`src/rtl/booth_pkg.sv`:
```
// Shared types and constants for the sequential radix-2 Booth multiplier:
// FSM state encoding, Booth recoding operations and default widths.
package booth_pkg;

    localparam int DEFAULT_WIDTH = 16;
    localparam int DEFAULT_CNT_W = 5;

    typedef enum logic [1:0] {
        IDLE = 2'b00,
        RUN  = 2'b01,
        DONE = 2'b10
    } state_t;

    typedef enum logic [1:0] {
        OP_NOP = 2'b00,
        OP_ADD = 2'b01,
        OP_SUB = 2'b10
    } op_t;

    // Radix-2 Booth recoding of the current multiplier bit pair {Q[0], Q[-1]}.
    function automatic op_t booth_decode(input logic q0, input logic qm1);
        op_t op;
        case ({q0, qm1})
            2'b10:   op = OP_SUB;
            2'b01:   op = OP_ADD;
            default: op = OP_NOP;
        endcase
        return op;
    endfunction

endpackage

```
`src/rtl/booth_mult_seq_if.sv`:
```
// Start/busy/done handshake plus operand and product buses of the Booth multiplier.
interface booth_mult_seq_if
    import booth_pkg::*;
#(
    parameter int WIDTH = DEFAULT_WIDTH
) ();

    logic                      start;
    logic signed [WIDTH-1:0]   m_in;
    logic signed [WIDTH-1:0]   q_in;
    logic                      busy;
    logic                      done;
    logic signed [2*WIDTH-1:0] product;

    modport master (
        output start, m_in, q_in,
        input  busy, done, product
    );

    modport slave (
        input  start, m_in, q_in,
        output busy, done, product
    );

endinterface

```
`src/rtl/booth_addsub.sv`:
```
// Combinational WIDTH+1-bit accumulator update for one Booth iteration.
module booth_addsub
    import booth_pkg::*;
#(
    parameter int WIDTH = DEFAULT_WIDTH
) (
    input  op_t                  op_i,
    input  logic signed [WIDTH:0] a_i,
    input  logic signed [WIDTH:0] m_i,
    output logic signed [WIDTH:0] sum_o
);

    // One guard bit on A and M keeps A - M exact even for M = -2**(WIDTH-1).
    always_comb begin
        case (op_i)
            OP_ADD:  sum_o = a_i + m_i;
            OP_SUB:  sum_o = a_i - m_i;
            default: sum_o = a_i;
        endcase
    end

endmodule

```
`src/rtl/booth_mult_seq.sv`:
```
// Sequential radix-2 Booth multiplier: one add/shift iteration per cycle,
// WIDTH iterations per operation, start/busy/done handshake.
module booth_mult_seq
    import booth_pkg::*;
#(
    parameter int WIDTH = DEFAULT_WIDTH,
    parameter int CNT_W = DEFAULT_CNT_W
) (
    input  logic             clk,
    input  logic             rst_n,
    booth_mult_seq_if.slave  bus
);

    state_t                    state_q, state_d;
    logic signed [WIDTH:0]     a_q, a_d;
    logic        [WIDTH-1:0]   q_q, q_d;
    logic                      qm1_q, qm1_d;
    logic signed [WIDTH:0]     m_q, m_d;
    logic        [CNT_W-1:0]   cnt_q, cnt_d;
    logic signed [2*WIDTH-1:0] product_q, product_d;

    op_t                       op;
    logic signed [WIDTH:0]     sum;

    assign op = booth_decode(q_q[0], qm1_q);

    booth_addsub #(.WIDTH(WIDTH)) u_addsub (
        .op_i  (op),
        .a_i   (a_q),
        .m_i   (m_q),
        .sum_o (sum)
    );

    always_ff @(posedge clk or negedge rst_n) begin
        if (!rst_n) begin
            state_q   <= IDLE;
            a_q       <= '0;
            q_q       <= '0;
            qm1_q     <= 1'b0;
            m_q       <= '0;
            cnt_q     <= '0;
            product_q <= '0;
        end else begin
            state_q   <= state_d;
            a_q       <= a_d;
            q_q       <= q_d;
            qm1_q     <= qm1_d;
            m_q       <= m_d;
            cnt_q     <= cnt_d;
            product_q <= product_d;
        end
    end

    always_comb begin
        state_d   = state_q;
        a_d       = a_q;
        q_d       = q_q;
        qm1_d     = qm1_q;
        m_d       = m_q;
        cnt_d     = cnt_q;
        product_d = product_q;

        case (state_q)
            IDLE: begin
                if (bus.start) begin
                    m_d     = {bus.m_in[WIDTH-1], bus.m_in};
                    q_d     = bus.q_in;
                    a_d     = '0;
                    qm1_d   = 1'b0;
                    cnt_d   = CNT_W'(WIDTH);
                    state_d = RUN;
                end
            end
            RUN: begin
                // Arithmetic right shift of {A', Q, Qm1}, replicating the A sign bit.
                a_d   = {sum[WIDTH], sum[WIDTH:1]};
                q_d   = {sum[0], q_q[WIDTH-1:1]};
                qm1_d = q_q[0];
                cnt_d = cnt_q - CNT_W'(1);
                if (cnt_q == CNT_W'(1)) begin
                    state_d   = DONE;
                    product_d = {a_d[WIDTH-1:0], q_d};
                end
            end
            DONE: begin
                state_d = IDLE;
            end
            default: begin
                state_d = IDLE;
            end
        endcase
    end

    assign bus.busy    = (state_q != IDLE);
    assign bus.done    = (state_q == DONE);
    assign bus.product = product_q;

endmodule

```
`src/flat_wrapper.sv`:
```
// flat-port wrapper written by rule: the top's interface ports become plain ports
module booth_mult_seq_flat import booth_pkg::*;
#(
    parameter int WIDTH = DEFAULT_WIDTH,
    parameter int CNT_W = DEFAULT_CNT_W
)
  (clk, rst_n, bus_start, bus_m_in, bus_q_in, bus_busy, bus_done, bus_product);
  booth_mult_seq_if #(.WIDTH(WIDTH)) bus_i ();
  input  logic clk;
  input  logic rst_n;
  input wire logic [$bits(bus_i.start)-1:0] bus_start;
  input wire logic [$bits(bus_i.m_in)-1:0] bus_m_in;
  input wire logic [$bits(bus_i.q_in)-1:0] bus_q_in;
  output wire logic [$bits(bus_i.busy)-1:0] bus_busy;
  output wire logic [$bits(bus_i.done)-1:0] bus_done;
  output wire logic [$bits(bus_i.product)-1:0] bus_product;
  assign bus_i.start = bus_start;
  assign bus_i.m_in = bus_m_in;
  assign bus_i.q_in = bus_q_in;
  assign bus_busy = bus_i.busy;
  assign bus_done = bus_i.done;
  assign bus_product = bus_i.product;
  booth_mult_seq #(.WIDTH(WIDTH), .CNT_W(CNT_W)) u_core (.clk(clk), .rst_n(rst_n), .bus(bus_i));
endmodule
```
`config.mk`:
```
export PLATFORM = ihp-sg13g2
export DESIGN_NAME = booth_mult_seq_flat
export DESIGN_NICKNAME = d
export VERILOG_FILES = /design/src/rtl/booth_pkg.sv /design/src/rtl/booth_mult_seq_if.sv /design/src/rtl/booth_addsub.sv /design/src/rtl/booth_mult_seq.sv /design/src/flat_wrapper.sv
export SDC_FILE = /design/constraint.sdc
export NUM_CORES = 1
export LEC_CHECK = 0
export ABC_AREA = 1
export BUFFER_PORTS_ARGS = -buffer_cell sg13g2_buf_2
export CORE_AREA = 35 35 156 159
export CTS_CLUSTER_SIZE = 6
export DETAILED_ROUTE_END_ITERATION = 16
export DIE_AREA = 0 0 191 194
export GPL_TIMING_DRIVEN = 0
export PLACE_DENSITY = 0.81
export SETUP_SLACK_MARGIN = 0.2
export SLEW_MARGIN = 20
export SYNTH_ARGS = -nofsm -noshare
export SYNTH_HDL_FRONTEND = slang
export SYNTH_SLANG_ARGS = --single-unit
```
`constraint.sdc`:
```
create_clock -name clk -period 2.6 [get_ports clk]
set_clock_uncertainty 0.15 [all_clocks]
set_input_delay 0.52 -clock clk [delete_from_list [all_inputs] [get_ports clk]]
set_output_delay 0.52 -clock clk [all_outputs]
set_load 0.02 [all_outputs]
```
==> metrics.txt, run 1 <==
# TYPE chip_impl_metric gauge
chip_impl_info{name="critical-path-slowest-cell",value="dfrbpq_1"} 1
chip_impl_metric{name="route.layer.metal2.wl",unit="um"} 10600
chip_impl_metric{name="area.growth.synth_to_final",unit="%"} 20.4
chip_impl_metric{name="worst-r2r-setup-slack",unit="ps"} 120
chip_impl_info{name="worst_r2r_startpoint",value="u_core.m_q[1]"} 1
chip_impl_metric{name="period_needed",unit="ps"} 2480
chip_impl_info{name="clockRootBuffer",value="buf_4"} 1
chip_impl_metric{name="drive_gt1_frac",unit=""} 0.185
chip_impl_metric{name="worst_slew_pin_slew",unit="ps"} 259
chip_impl_metric{name="port_buffers",unit=""} 68
chip_impl_info{name="unrepaired_setup_endpoints_after_global_routing",value="yes"} 1
chip_impl_info{name="cpLargestDelayFamily",value="simple AND/OR/NAND/NOR gates"} 1
chip_impl_metric{name="grt_pass1_vias",unit=""} 4142
chip_impl_metric{name="maxSlewHeadroom",unit=""} 0.897
chip_impl_info{name="r2r-end",value="u_core.a_q[14]"} 1
chip_impl_metric{name="fmax",unit="MHz"} 403
chip_impl_metric{name="critical_path_peak_fanout",unit=""} 4
chip_impl_metric{name="syn_area_per_cell",unit="um^2"} 15.3
chip_impl_metric{name="whs_path_depth",unit=""} 2
chip_impl_metric{name="synth_seq_area_share",unit=""} 0.519
chip_impl_metric{name="cp.arrival",unit="ps"} 2550
chip_impl_metric{name="post_drt_wl_per_cell",unit="um"} 26.6
chip_impl_info{name="critPathCaptureType",value="flop"} 1
chip_impl_metric{name="num_io_pins",unit=""} 69
chip_impl_metric{name="synthCells",unit=""} 544
chip_impl_metric{name="crit_path_max_incr_delay",unit="ps"} 190
chip_impl_metric{name="clkLatencyLatePin",unit="ps"} 340
chip_impl_metric{name="dp_hpwl",unit="um"} 14500
chip_impl_metric{name="grt_first_pass_wirelength",unit="um"} 28200
chip_impl_info{name="hold_end",value="u_core.bus.product[19]"} 1
chip_impl_metric{name="cts_sinks",unit=""} 88
chip_impl_info{name="cts_tree",value="done"} 1
chip_impl_metric{name="critical_path_buf_inv_count",unit=""} 3
chip_impl_metric{name="max_cap_viol_count",unit=""} 0
chip_impl_info{name="worst_hold_startpoint",value="u_core.bus.product[19]"} 1
chip_impl_info{name="top_layer",value="Metal4"} 1
chip_impl_metric{name="detail_route.drc_violations",unit=""} 0
chip_impl_metric{name="num-fill-cells",unit=""} 706
chip_impl_metric{name="synth_fp_nets",unit=""} 579
chip_impl_info{name="status",value="complete, but fails checks"} 1
chip_impl_metric{name="totalWireLength",unit="um"} 19100
chip_impl_metric{name="yosys.cell_types.count",unit=""} 29
chip_impl_metric{name="n_antenna_cell",unit=""} 0
chip_impl_metric{name="starting_drt_drc_count",unit=""} 305
chip_impl_metric{name="die_y",unit="um"} 194
chip_impl_metric{name="cts_hold_buffers",unit=""} 0
chip_impl_info{name="path_common_cell",value="nand2_2"} 1
chip_impl_metric{name="grt_overflow_total",unit=""} 0
chip_impl_metric{name="tap-cell-count",unit=""} 0
chip_impl_info{name="setup.worst_path.class",value="flop to flop"} 1
chip_impl_metric{name="cts-buffers-inserted",unit=""} 17
chip_impl_metric{name="clk_path_buf_depth",unit=""} 2
chip_impl_info{name="worst_hold_class",value="flop to flop"} 1
chip_impl_metric{name="setup-tns-final",unit="ps"} 0
chip_impl_metric{name="number_of_nets_at_the_end_of_the_flow",unit=""} 748
chip_impl_metric{name="vias_per_cell",unit=""} 6.01
chip_impl_metric{name="setup_violations_final",unit=""} 0
chip_impl_metric{name="clock_input_transition_at_the_sequential_cells_of_the_worst_setup_and_hold_paths",unit="ps"} 30
chip_impl_metric{name="core_area",unit="mm^2"} 0.0146
chip_impl_metric{name="hold_viol_final",unit=""} 0
chip_impl_metric{name="dr.pass1.iters",unit=""} 4
chip_impl_metric{name="layout_worst_path_cycle_share",unit=""} 0.954
chip_impl_metric{name="drv_fanout",unit=""} 1
chip_impl_metric{name="gpl.final_weighted_congestion",unit=""} 0.495
chip_impl_metric{name="worst_ep_required_time",unit="ps"} 2670
chip_impl_metric{name="yosysWarningCount",unit=""} 1
chip_impl_metric{name="final_report_max_slew_violation_count",unit=""} 0
chip_impl_metric{name="effective_utilization_at_floorplan",unit=""} 0.567
chip_impl_metric{name="route.metal3.wl",unit="um"} 7550
chip_impl_metric{name="detail-route-antenna-nets",unit=""} 0
chip_impl_metric{name="cts-htree-levels",unit=""} 4
chip_impl_info{name="violations_in_the_final_reports",value="max-fanout violations"} 1
chip_impl_metric{name="core.rowCount",unit=""} 32
chip_impl_metric{name="vias",unit=""} 4322
chip_impl_metric{name="grt_antenna_before_repair",unit=""} 0
chip_impl_info{name="cp-start-kind",value="flop"} 1
chip_impl_metric{name="hold-worst-slack",unit="ps"} 139
chip_impl_metric{name="grt_usage",unit=""} 0.0672
chip_impl_metric{name="synth-seq-cells",unit=""} 88
chip_impl_metric{name="grt_max_degree",unit=""} 17
chip_impl_metric{name="floorplan.die.width",unit="um"} 191
chip_impl_metric{name="netlist_area",unit="mm^2"} 0.00830
chip_impl_metric{name="wl_metal4",unit="um"} 987
chip_impl_metric{name="r2r.worst_path.cells",unit=""} 25
chip_impl_metric{name="die-area",unit="mm^2"} 0.0371
worst max-delay path by stage:
stage	depth (start not counted)	startpoint	slack, ps	to
finish	25	u_core.m_q[1]	120	u_core.a_q[14]
global route	25	u_core.m_q[1]	-50	u_core.a_q[14]
CTS	24	u_core.m_q[2]	200	u_core.a_q[15]
detailed placement	24	u_core.qm1_q	90	u_core.bus.product[31]
global placement	27	u_core.q_q[0]	220	u_core.a_q[15]
floorplan	26	u_core.qm1_q	440	u_core.a_q[14]
layout by cell type (no fill, tap or decap):
| cell | instances |
|---|---|
| o21ai_1 | 104 |
| buf_1 | 100 |
| dfrbpq_1 | 85 |
| nand2_1 | 82 |
| buf_2 | 73 |
| inv_1 | 62 |
| a21oi_1 | 39 |
| nor2_1 | 27 |
| nand2_2 | 26 |
| nand3_1 | 22 |
| xnor2_1 | 21 |
| buf_8 | 16 |
| nor2b_1 | 11 |
| xor2_1 | 7 |
| nand2b_1 | 6 |
| mux2_1 | 6 |
| inv_2 | 3 |
| a21oi_2 | 3 |
| nor2_2 | 3 |
| a21o_1 | 3 |
| dfrbpq_2 | 3 |
| a22oi_1 | 2 |
| inv_4 | 2 |
| nand4_1 | 2 |
| nor3_1 | 2 |
| nand2b_2 | 1 |
| nor3_2 | 1 |
| nor2b_2 | 1 |
| and2_1 | 1 |
| or2_1 | 1 |
| nor4_1 | 1 |
| a221oi_1 | 1 |
| nand3b_1 | 1 |
| buf_4 | 1 |
logic make-up (layout without fill, tap and decap cells):
family,after synthesis,after routing,synth area share
xor+xnor,28,28,0.0490
mux,6,6,0.0131
simple gates,188,188,0.187
compound gates,152,152,0.170
flops,88,88,0.519
buf+inv,82,257,0.0608
Yosys cell counts:
cell type	instances	area, um^2
dfrbpq_1	88	4310
buf_1	21	152
or2_1	1	9.07
o21ai_1	104	943
mux2_1	6	109
nand4_1	2	21.8
xnor2_1	21	305
inv_1	54	294
nor2b_1	12	109
inv_2	4	29.0
nor3_1	2	18.1
inv_4	1	10.9
a22oi_1	2	21.7
and2_1	1	9.07
nand2_2	22	240
buf_2	2	18.1
a21oi_1	39	354
xor2_1	7	102
nor2_2	1	10.9
nand2_1	86	624
a221oi_1	1	14.5
a21o_1	3	38.1
nor2_1	29	210
nand3_1	22	200
a21oi_2	3	43.5
nor3_2	1	16.3
nand3b_1	1	12.7
nor4_1	1	10.9
nand2b_1	7	63.5
state kept, by name, summed over array words and instances, names as in the netlist:
name	cells
u_core.bus.product	32
u_core.a_q	16
u_core.q_q	16
u_core.qm1_q	1
u_core.state_q	2
u_core.cnt_q	5
u_core.m_q	16
worst min-delay path, delay by kind of cell, from the launching register on:
kind             cells  cell delay, ps
flip-flops           1             180
AO/OA/AOI/OAI        1              40
AND/OR/NAND/NOR      1              40
through the flow:
step | cells | setup WS [ps] | area (um^2) | util
finish | 719 | 121 | 9990 | 0.683
floorplan | 544 | 438 | 8300 | -
CTS | 704 | 204 | 9860 | 0.674
global route | 719 | -54.0 | 9990 | 0.683
global placement | 612 | 223 | 8920 | 0.609
detailed placement | 650 | 86.4 | 9190 | 0.628
final cells by class:
type                    instances  area (um^2)  share of cell area
inverters                      59          337              0.0338
flip-flops and latches         88         4320               0.432
multi-input cells             374         3520               0.352
repair buffers                150         1220               0.122
clock inverters                 8         43.5             0.00436
clock buffers                  17          392              0.0392
plain buffers                  23          171              0.0171
per-layer routing:
metal / vias to the layer above / global-route usage
Metal5: - / 0
Metal4: 0 / 0.000359
Metal3: 168 / 0.0963
Metal2: 1956 / 0.182
Metal1: 2198 / -
what timing repair did:
item | CTS | global route
setup buffers | 29 | 15
endpoints found under the setup margin | 6 | 15
pin swaps | 16 | 21
resized for setup | 8 | 5
Power of run 1 is not shown: default switching activity piles up to over one toggle a cycle in this logic, so the estimate is an artifact.
==> run 2: changes to the inputs <==
Settings changed: CORE_AREA 35 35 156 159 to 20 20 140 143, CTS_BUF_LIST set to sg13g2_buf_4 sg13g2_buf_8, DIE_AREA 0 0 191 194 to 0 0 160 163, PLACE_DENSITY 0.81 to 0.83.
==> run 2 against run 1 <==
Compared with the run above: the run ends with max-fanout violations, negative setup slack unresolved; final cell count increased by 0.97%; die area decreased by 30%; utilization grew 4.4 points; register-to-register slack worse by 160 ps; flip-flop and latch count unchanged; non-clock buffer count increased by 7; worst setup slack got worse by 160 ps; via count rose by 4.5%; worst hold slack lost 0.62 ps; final area is 1.8% higher; first-iteration DRC count increased by 12%; count of clock-buffer cells in the layout stayed put.
==> metrics.txt, run 2 (synthesis gave the netlist of run 1 again) <==
# TYPE chip_impl_metric gauge
chip_impl_info{name="unrepaired_setup_endpoints_after_global_routing",value="yes"} 1
chip_impl_metric{name="vias_per_cell",unit=""} 6.22
chip_impl_metric{name="finish.utilization",unit=""} 0.727
chip_impl_metric{name="grt_first_pass_wirelength",unit="um"} 28900
chip_impl_info{name="r2r-end",value="u_core.bus.product[30]"} 1
chip_impl_metric{name="detail-route-antenna-nets",unit=""} 0
chip_impl_metric{name="worst_slew_pin_slew",unit="ps"} 266
chip_impl_metric{name="worst_ep_required_time",unit="ps"} 2670
chip_impl_metric{name="starting_drt_drc_count",unit=""} 342
chip_impl_metric{name="core.rowCount",unit=""} 31
chip_impl_metric{name="num-fill-cells",unit=""} 595
chip_impl_metric{name="whs_path_depth",unit=""} 2
chip_impl_info{name="final_cell_mix",value="o21ai_1, buf_1, dfrbpq_1"} 1
chip_impl_metric{name="clock_input_transition_at_the_sequential_cells_of_the_worst_setup_and_hold_paths",unit="ps"} 40
chip_impl_metric{name="floorplan.die.width",unit="um"} 160
chip_impl_metric{name="final_report_max_slew_violation_count",unit=""} 0
chip_impl_metric{name="hold-worst-slack",unit="ps"} 138
chip_impl_metric{name="cp.arrival",unit="ps"} 2710
chip_impl_info{name="violations_in_the_final_reports",value="max-fanout violations, negative setup slack"} 1
chip_impl_metric{name="worst-r2r-setup-slack",unit="ps"} -40
chip_impl_metric{name="cts_hold_buffers",unit=""} 0
chip_impl_metric{name="maxSlewHeadroom",unit=""} 0.894
chip_impl_metric{name="gpl.final_weighted_congestion",unit=""} 0.501
chip_impl_metric{name="setup_violations_final",unit=""} 4
chip_impl_metric{name="clk_path_buf_depth",unit=""} 2
chip_impl_metric{name="totalWireLength",unit="um"} 19400
chip_impl_metric{name="cts-buffers-inserted",unit=""} 17
chip_impl_metric{name="area.growth.synth_to_final",unit="%"} 22.6
chip_impl_metric{name="cts-htree-levels",unit=""} 4
chip_impl_metric{name="clkLatencyLatePin",unit="ps"} 340
chip_impl_metric{name="grt_max_degree",unit=""} 17
chip_impl_metric{name="cts_sinks",unit=""} 88
chip_impl_metric{name="grt_usage",unit=""} 0.0973
chip_impl_info{name="final_common_cell",value="o21ai_1"} 1
chip_impl_metric{name="layout_worst_path_cycle_share",unit=""} 1.02
chip_impl_metric{name="max_cap_viol_count",unit=""} 0
chip_impl_metric{name="dp_hpwl",unit="um"} 13500
chip_impl_info{name="worst_hold_startpoint",value="u_core.bus.product[8]"} 1
chip_impl_metric{name="hold_viol_final",unit=""} 0
chip_impl_metric{name="post_drt_wl_per_cell",unit="um"} 26.7
chip_impl_metric{name="vias",unit=""} 4517
chip_impl_metric{name="die-area",unit="mm^2"} 0.0261
chip_impl_info{name="worst_r2r_startpoint",value="u_core.m_q[0]"} 1
chip_impl_metric{name="r2r.worst_path.cells",unit=""} 27
chip_impl_metric{name="n_antenna_cell",unit=""} 0
chip_impl_metric{name="effective_utilization_at_floorplan",unit=""} 0.593
chip_impl_info{name="critPathCaptureType",value="flop"} 1
chip_impl_metric{name="fmax",unit="MHz"} 379
chip_impl_metric{name="die_y",unit="um"} 163
chip_impl_metric{name="drv_fanout",unit=""} 1
chip_impl_metric{name="dp_slack",unit="ps"} 137
chip_impl_metric{name="detail_route.drc_violations",unit=""} 0
chip_impl_info{name="hold_end",value="u_core.bus.product[8]"} 1
chip_impl_metric{name="post-route-worst-setup-slack",unit="ps"} -39.5
chip_impl_info{name="cp-start-kind",value="flop"} 1
chip_impl_info{name="worst_hold_class",value="flop to flop"} 1
chip_impl_info{name="clockRootBuffer",value="buf_4"} 1
chip_impl_metric{name="port_buffers",unit=""} 68
chip_impl_info{name="cts_tree",value="done"} 1
chip_impl_metric{name="drive_gt1_frac",unit=""} 0.208
chip_impl_metric{name="number_of_nets_at_the_end_of_the_flow",unit=""} 755
chip_impl_metric{name="core_area",unit="mm^2"} 0.0140
chip_impl_metric{name="tap-cell-count",unit=""} 0
chip_impl_metric{name="period_needed",unit="ps"} 2640
chip_impl_metric{name="dr.pass1.iters",unit=""} 5
chip_impl_info{name="status",value="complete, but fails checks"} 1
chip_impl_metric{name="grt_pass1_vias",unit=""} 4384
chip_impl_metric{name="num_io_pins",unit=""} 69
chip_impl_metric{name="largest_register_ff_count",unit=""} 32
chip_impl_metric{name="grt_antenna_before_repair",unit=""} 0
chip_impl_info{name="setup.worst_path.class",value="flop to flop"} 1
chip_impl_metric{name="critical_path_peak_fanout",unit=""} 4
chip_impl_metric{name="grt_overflow_total",unit=""} 0
## run 2: cell types whose count changed in the layout (fill, tap and decap cells not counted), sizes merged
cell / delta
buf: +7
## run 2: final cells by class
cell class / instances / area [um^2] / share of cell area
clock buffer: 17 / 392 / 0.0385
timing repair buffer: 157 / 1400 / 0.138
buffer: 23 / 171 / 0.0168
multi-input combinational: 374 / 3520 / 0.346
sequential: 88 / 4320 / 0.424
inverter: 59 / 334 / 0.0328
clock inverter: 8 / 43.5 / 0.00428
## run 2: worst max-delay path by stage
stage | endpoint | start
after floorplan | u_core.a_q[14] | u_core.qm1_q
after global placement | u_core.bus.product[30] | u_core.q_q[0]
after detailed placement | u_core.bus.product[31] | u_core.q_q[0]
after CTS | u_core.bus.product[31] | u_core.m_q[2]
after global routing | u_core.bus.product[28] | u_core.qm1_q
final | u_core.bus.product[30] | u_core.m_q[0]
## run 2: metal layers
layer	share of wire	global-route usage	vias to the layer above	wire length, um
Metal5	0.0028	0	-	54
Metal4	0.088	0.0106	9	1710
Metal3	0.38	0.136	249	7390
Metal2	0.53	0.260	2047	10200
Metal1	-	-	2212	-
## run 2: critical path, cell delays in order (launching register included)
cell and delay [ps]:
dfrbpq_2 190, inv_2 50, nand2_2 50, nand2_2 60, xnor2_1 120, xnor2_1 120
buf_2 90, o21ai_1 180, nand2_2 80, nand2_2 60, nand2_2 50, nand2_2 50
nand2_2 50, nand2_2 50, o21ai_1 80, nand2b_1 110, nand2_2 40, nand3_1 120
nand2_2 60, nand3_1 140, nand2_2 60, nand3_1 140, nand2_2 70, nand2_2 50
nand2_2 30, nand3_1 110, nand3_1 80, nand2_1 60
## run 2: through the flow
step           cell area [um^2]  instances  TNS [ps]
2_1_floorplan              8300        544         0
3_3_place_gp               8920        612         0
3_5_place_dp               9210        652         0
4_1_cts                    9940        715         0
5_1_grt                   10200        726     -1630
6_report                  10200        726     -86.0
## run 2: timing repair
item | 4_1_cts | 5_1_grt
cloned | 0 | 0
pin swaps | 11 | 10
setup buffers | 38 | 11
gates resized for setup | 7 | 32
endpoints found under the setup margin | 7 | 14
Power of run 2 is left out for the same reason.
==> run 3: changes to the inputs <==
Settings changed: CORE_AREA 20 20 140 143 to 20 20 147 150, DIE_AREA 0 0 160 163 to 0 0 167 170, PLACE_DENSITY 0.83 to 0.78.
Clock period 2.6 ns to 2.2 ns, I/O delays scaled along.
==> run 3 against run 2 <==
Compared with the run above: the flow still finishes with violations (max-fanout violations, negative setup slack); via count grew 2.3%; register-to-register slack lost 410 ps; sequential share of layout area shrank 0.83 points; critical path type unchanged; critical endpoint is now u_core.a_q[1]; largest cell class unchanged.
==> metrics.txt, run 3 (synthesis gave the netlist of run 1 again) <==
# TYPE chip_impl_metric gauge
chip_impl_info{name="status",value="complete, but fails checks"} 1
chip_impl_info{name="violations_in_the_final_reports",value="max-fanout violations, negative setup slack"} 1
chip_impl_metric{name="grt_usage",unit=""} 0.0914
chip_impl_metric{name="detail_route.drc_violations",unit=""} 0
chip_impl_metric{name="area.growth.synth_to_final",unit="%"} 25.0
chip_impl_metric{name="cts-buffers-inserted",unit=""} 17
chip_impl_metric{name="period_needed",unit="ps"} 2650
chip_impl_info{name="cpLargestDelayFamily",value="buffers and inverters"} 1
chip_impl_info{name="clockRootBuffer",value="buf_4"} 1
chip_impl_info{name="cp-start-kind",value="flop"} 1
chip_impl_metric{name="die_y",unit="um"} 170
chip_impl_metric{name="die-area",unit="mm^2"} 0.0284
chip_impl_metric{name="placedCellCount",unit=""} 650
chip_impl_metric{name="grt_first_pass_wirelength",unit="um"} 29700
chip_impl_info{name="critPathCapture",value="u_core.a_q[1]"} 1
chip_impl_metric{name="grt_antenna_before_repair",unit=""} 0
chip_impl_metric{name="core.rowCount",unit=""} 33
chip_impl_metric{name="post_drt_wl_per_cell",unit="um"} 25.1
chip_impl_metric{name="dr.pass1.iters",unit=""} 5
chip_impl_metric{name="core_area",unit="mm^2"} 0.0158
chip_impl_metric{name="final_report_max_slew_violation_count",unit=""} 0
chip_impl_info{name="unrepaired_setup_endpoints_after_global_routing",value="yes"} 1
chip_impl_metric{name="n_antenna_cell",unit=""} 0
chip_impl_info{name="final_common_cell",value="buf_1"} 1
chip_impl_metric{name="crit_path_max_incr_delay",unit="ps"} 190
chip_impl_info{name="path_common_cell",value="buf_1"} 1
chip_impl_metric{name="critical_path_peak_fanout",unit=""} 5
chip_impl_info{name="setup.worst_path.class",value="flop to flop"} 1
chip_impl_metric{name="worst-r2r-setup-slack",unit="ps"} -450
chip_impl_info{name="worstSetupStartpoint",value="u_core.qm1_q"} 1
chip_impl_info{name="worst_hold_class",value="input port to flop"} 1
chip_impl_info{name="final_cell_mix",value="buf_1, o21ai_1, buf_2"} 1
chip_impl_info{name="critPathCaptureType",value="flop"} 1
chip_impl_info{name="cts_tree",value="done"} 1
chip_impl_metric{name="largest_register_ff_count",unit=""} 32
chip_impl_info{name="r2r-end",value="u_core.a_q[1]"} 1
chip_impl_metric{name="worst_slew_pin_slew",unit="ps"} 276
chip_impl_metric{name="critical_path_buf_inv_count",unit=""} 21
chip_impl_info{name="worst_r2r_startpoint",value="u_core.qm1_q"} 1
chip_impl_metric{name="num_io_pins",unit=""} 69
chip_impl_metric{name="post_layout_nonfiller_instances",unit=""} 765
chip_impl_metric{name="grt_overflow_total",unit=""} 0
chip_impl_metric{name="num-fill-cells",unit=""} 760
chip_impl_metric{name="totalWireLength",unit="um"} 19200
chip_impl_metric{name="grt_pass1_vias",unit=""} 4456
chip_impl_metric{name="dp_hpwl",unit="um"} 13800
chip_impl_metric{name="detail-route-antenna-nets",unit=""} 0
chip_impl_metric{name="starting_drt_drc_count",unit=""} 380
chip_impl_metric{name="cts_sinks",unit=""} 88
chip_impl_metric{name="cts-htree-levels",unit=""} 4
chip_impl_metric{name="route.metal3.wl",unit="um"} 7720
chip_impl_metric{name="drv_fanout",unit=""} 1
chip_impl_metric{name="cp.arrival",unit="ps"} 2710
chip_impl_metric{name="r2r.worst_path.cells",unit=""} 28
chip_impl_metric{name="effective_utilization_at_floorplan",unit=""} 0.525
chip_impl_metric{name="cts_hold_buffers",unit=""} 0
chip_impl_metric{name="cp_num_cells",unit=""} 28
chip_impl_metric{name="gpl.final_weighted_congestion",unit=""} 0.504
chip_impl_metric{name="clkLatencyLatePin",unit="ps"} 340
chip_impl_metric{name="maxSlewHeadroom",unit=""} 0.890
chip_impl_metric{name="layout_worst_path_cycle_share",unit=""} 1.21
chip_impl_metric{name="vias_per_cell",unit=""} 6.04
chip_impl_metric{name="hold_viol_final",unit=""} 0
chip_impl_metric{name="port_buffers",unit=""} 68
chip_impl_metric{name="floorplan.die.width",unit="um"} 167
chip_impl_metric{name="fmax",unit="MHz"} 377
chip_impl_metric{name="clock_input_transition_at_the_sequential_cells_of_the_worst_setup_and_hold_paths",unit="ps"} 40
chip_impl_metric{name="setup_violations_final",unit=""} 24
chip_impl_metric{name="grt_max_degree",unit=""} 17
chip_impl_metric{name="max_cap_viol_count",unit=""} 0
chip_impl_metric{name="route.layer.metal2.wl",unit="um"} 10100
chip_impl_info{name="critical-path-slowest-cell",value="dfrbpq_2"} 1
chip_impl_metric{name="tap-cell-count",unit=""} 0
chip_impl_metric{name="clk_path_buf_depth",unit=""} 2
chip_impl_metric{name="post-route-worst-setup-slack",unit="ps"} -452
chip_impl_metric{name="drive_gt1_frac",unit=""} 0.197
chip_impl_metric{name="worst_ep_required_time",unit="ps"} 2260
chip_impl_metric{name="vias",unit=""} 4619
chip_impl_metric{name="wl_metal4",unit="um"} 1430
chip_impl_metric{name="number_of_nets_at_the_end_of_the_flow",unit=""} 794
-- run 3: changes by cell type in the layout (fill, tap and decap cells not counted) --
cell / delta
buf_1: +40
buf_8: -7
buf_2: +3
buf_4: +3
nand2_1: -2
nand2_2: +2
dfrbpq_1: +1
dfrbpq_2: -1
inv_1: -1
inv_2: +1
nor2_1: +1
nor2_2: -1
-- run 3: final cells by class --
| cell class | instances | area (um^2) | area share |
|---|---|---|---|
| clock buffer | 17 | 392 | 0.0378 |
| buffer | 23 | 171 | 0.0164 |
| multi-input combinational | 374 | 3520 | 0.339 |
| sequential | 88 | 4320 | 0.416 |
| timing repair buffer | 196 | 1600 | 0.154 |
| inverter | 59 | 336 | 0.0323 |
| clock inverter | 8 | 43.5 | 0.00420 |
-- run 3: how the worst min path moves through the flow --
stage	depth (start not counted)	slack, ps	from	end
after detailed placement	2	130	u_core.bus.product[9]	u_core.bus.product[9]
after CTS	3	100	bus_m_in[7]	u_core.m_q[7]
after global routing	3	100	bus_m_in[14]	u_core.m_q[14]
after global placement	2	130	u_core.bus.product[9]	u_core.bus.product[9]
after floorplan	2	120	u_core.a_q[12]	u_core.a_q[12]
final	3	110	bus_m_in[7]	u_core.m_q[7]
-- run 3: layer usage --
metal   part of all wire  global-route usage
Metal5           0.00062                   0
Metal4             0.074             0.00596
Metal3              0.40               0.131
Metal2              0.52               0.245
-- run 3: tightest hold or removal path: stages --
cell and delay [ps]:
buf_2 60, nand2_1 40, o21ai_1 40
-- run 3: what timing repair did --
item                       CTS  global route
gates cloned                 0             0
resized for setup           11            22
setup buffers               76            14
pin swaps                    7            13
setup endpoints to repair   35            35
-- run 3: stage by stage --
stage | cell area, um^2 | worst slack [ps] | utilization | setup TNS (ps) | hold WS, ps
floorplan | 8310 | 54.0 | - | 0 | 118
global placement | 8920 | -184 | 0.565 | -1090 | 126
detailed placement | 9200 | -335 | 0.582 | -2560 | 130
CTS | 10200 | -175 | 0.646 | -2450 | 100
global route | 10400 | -587 | 0.656 | -10590 | 104
finish | 10400 | -452 | 0.656 | -6600 | 114
Power of run 3 is left out for the same reason.
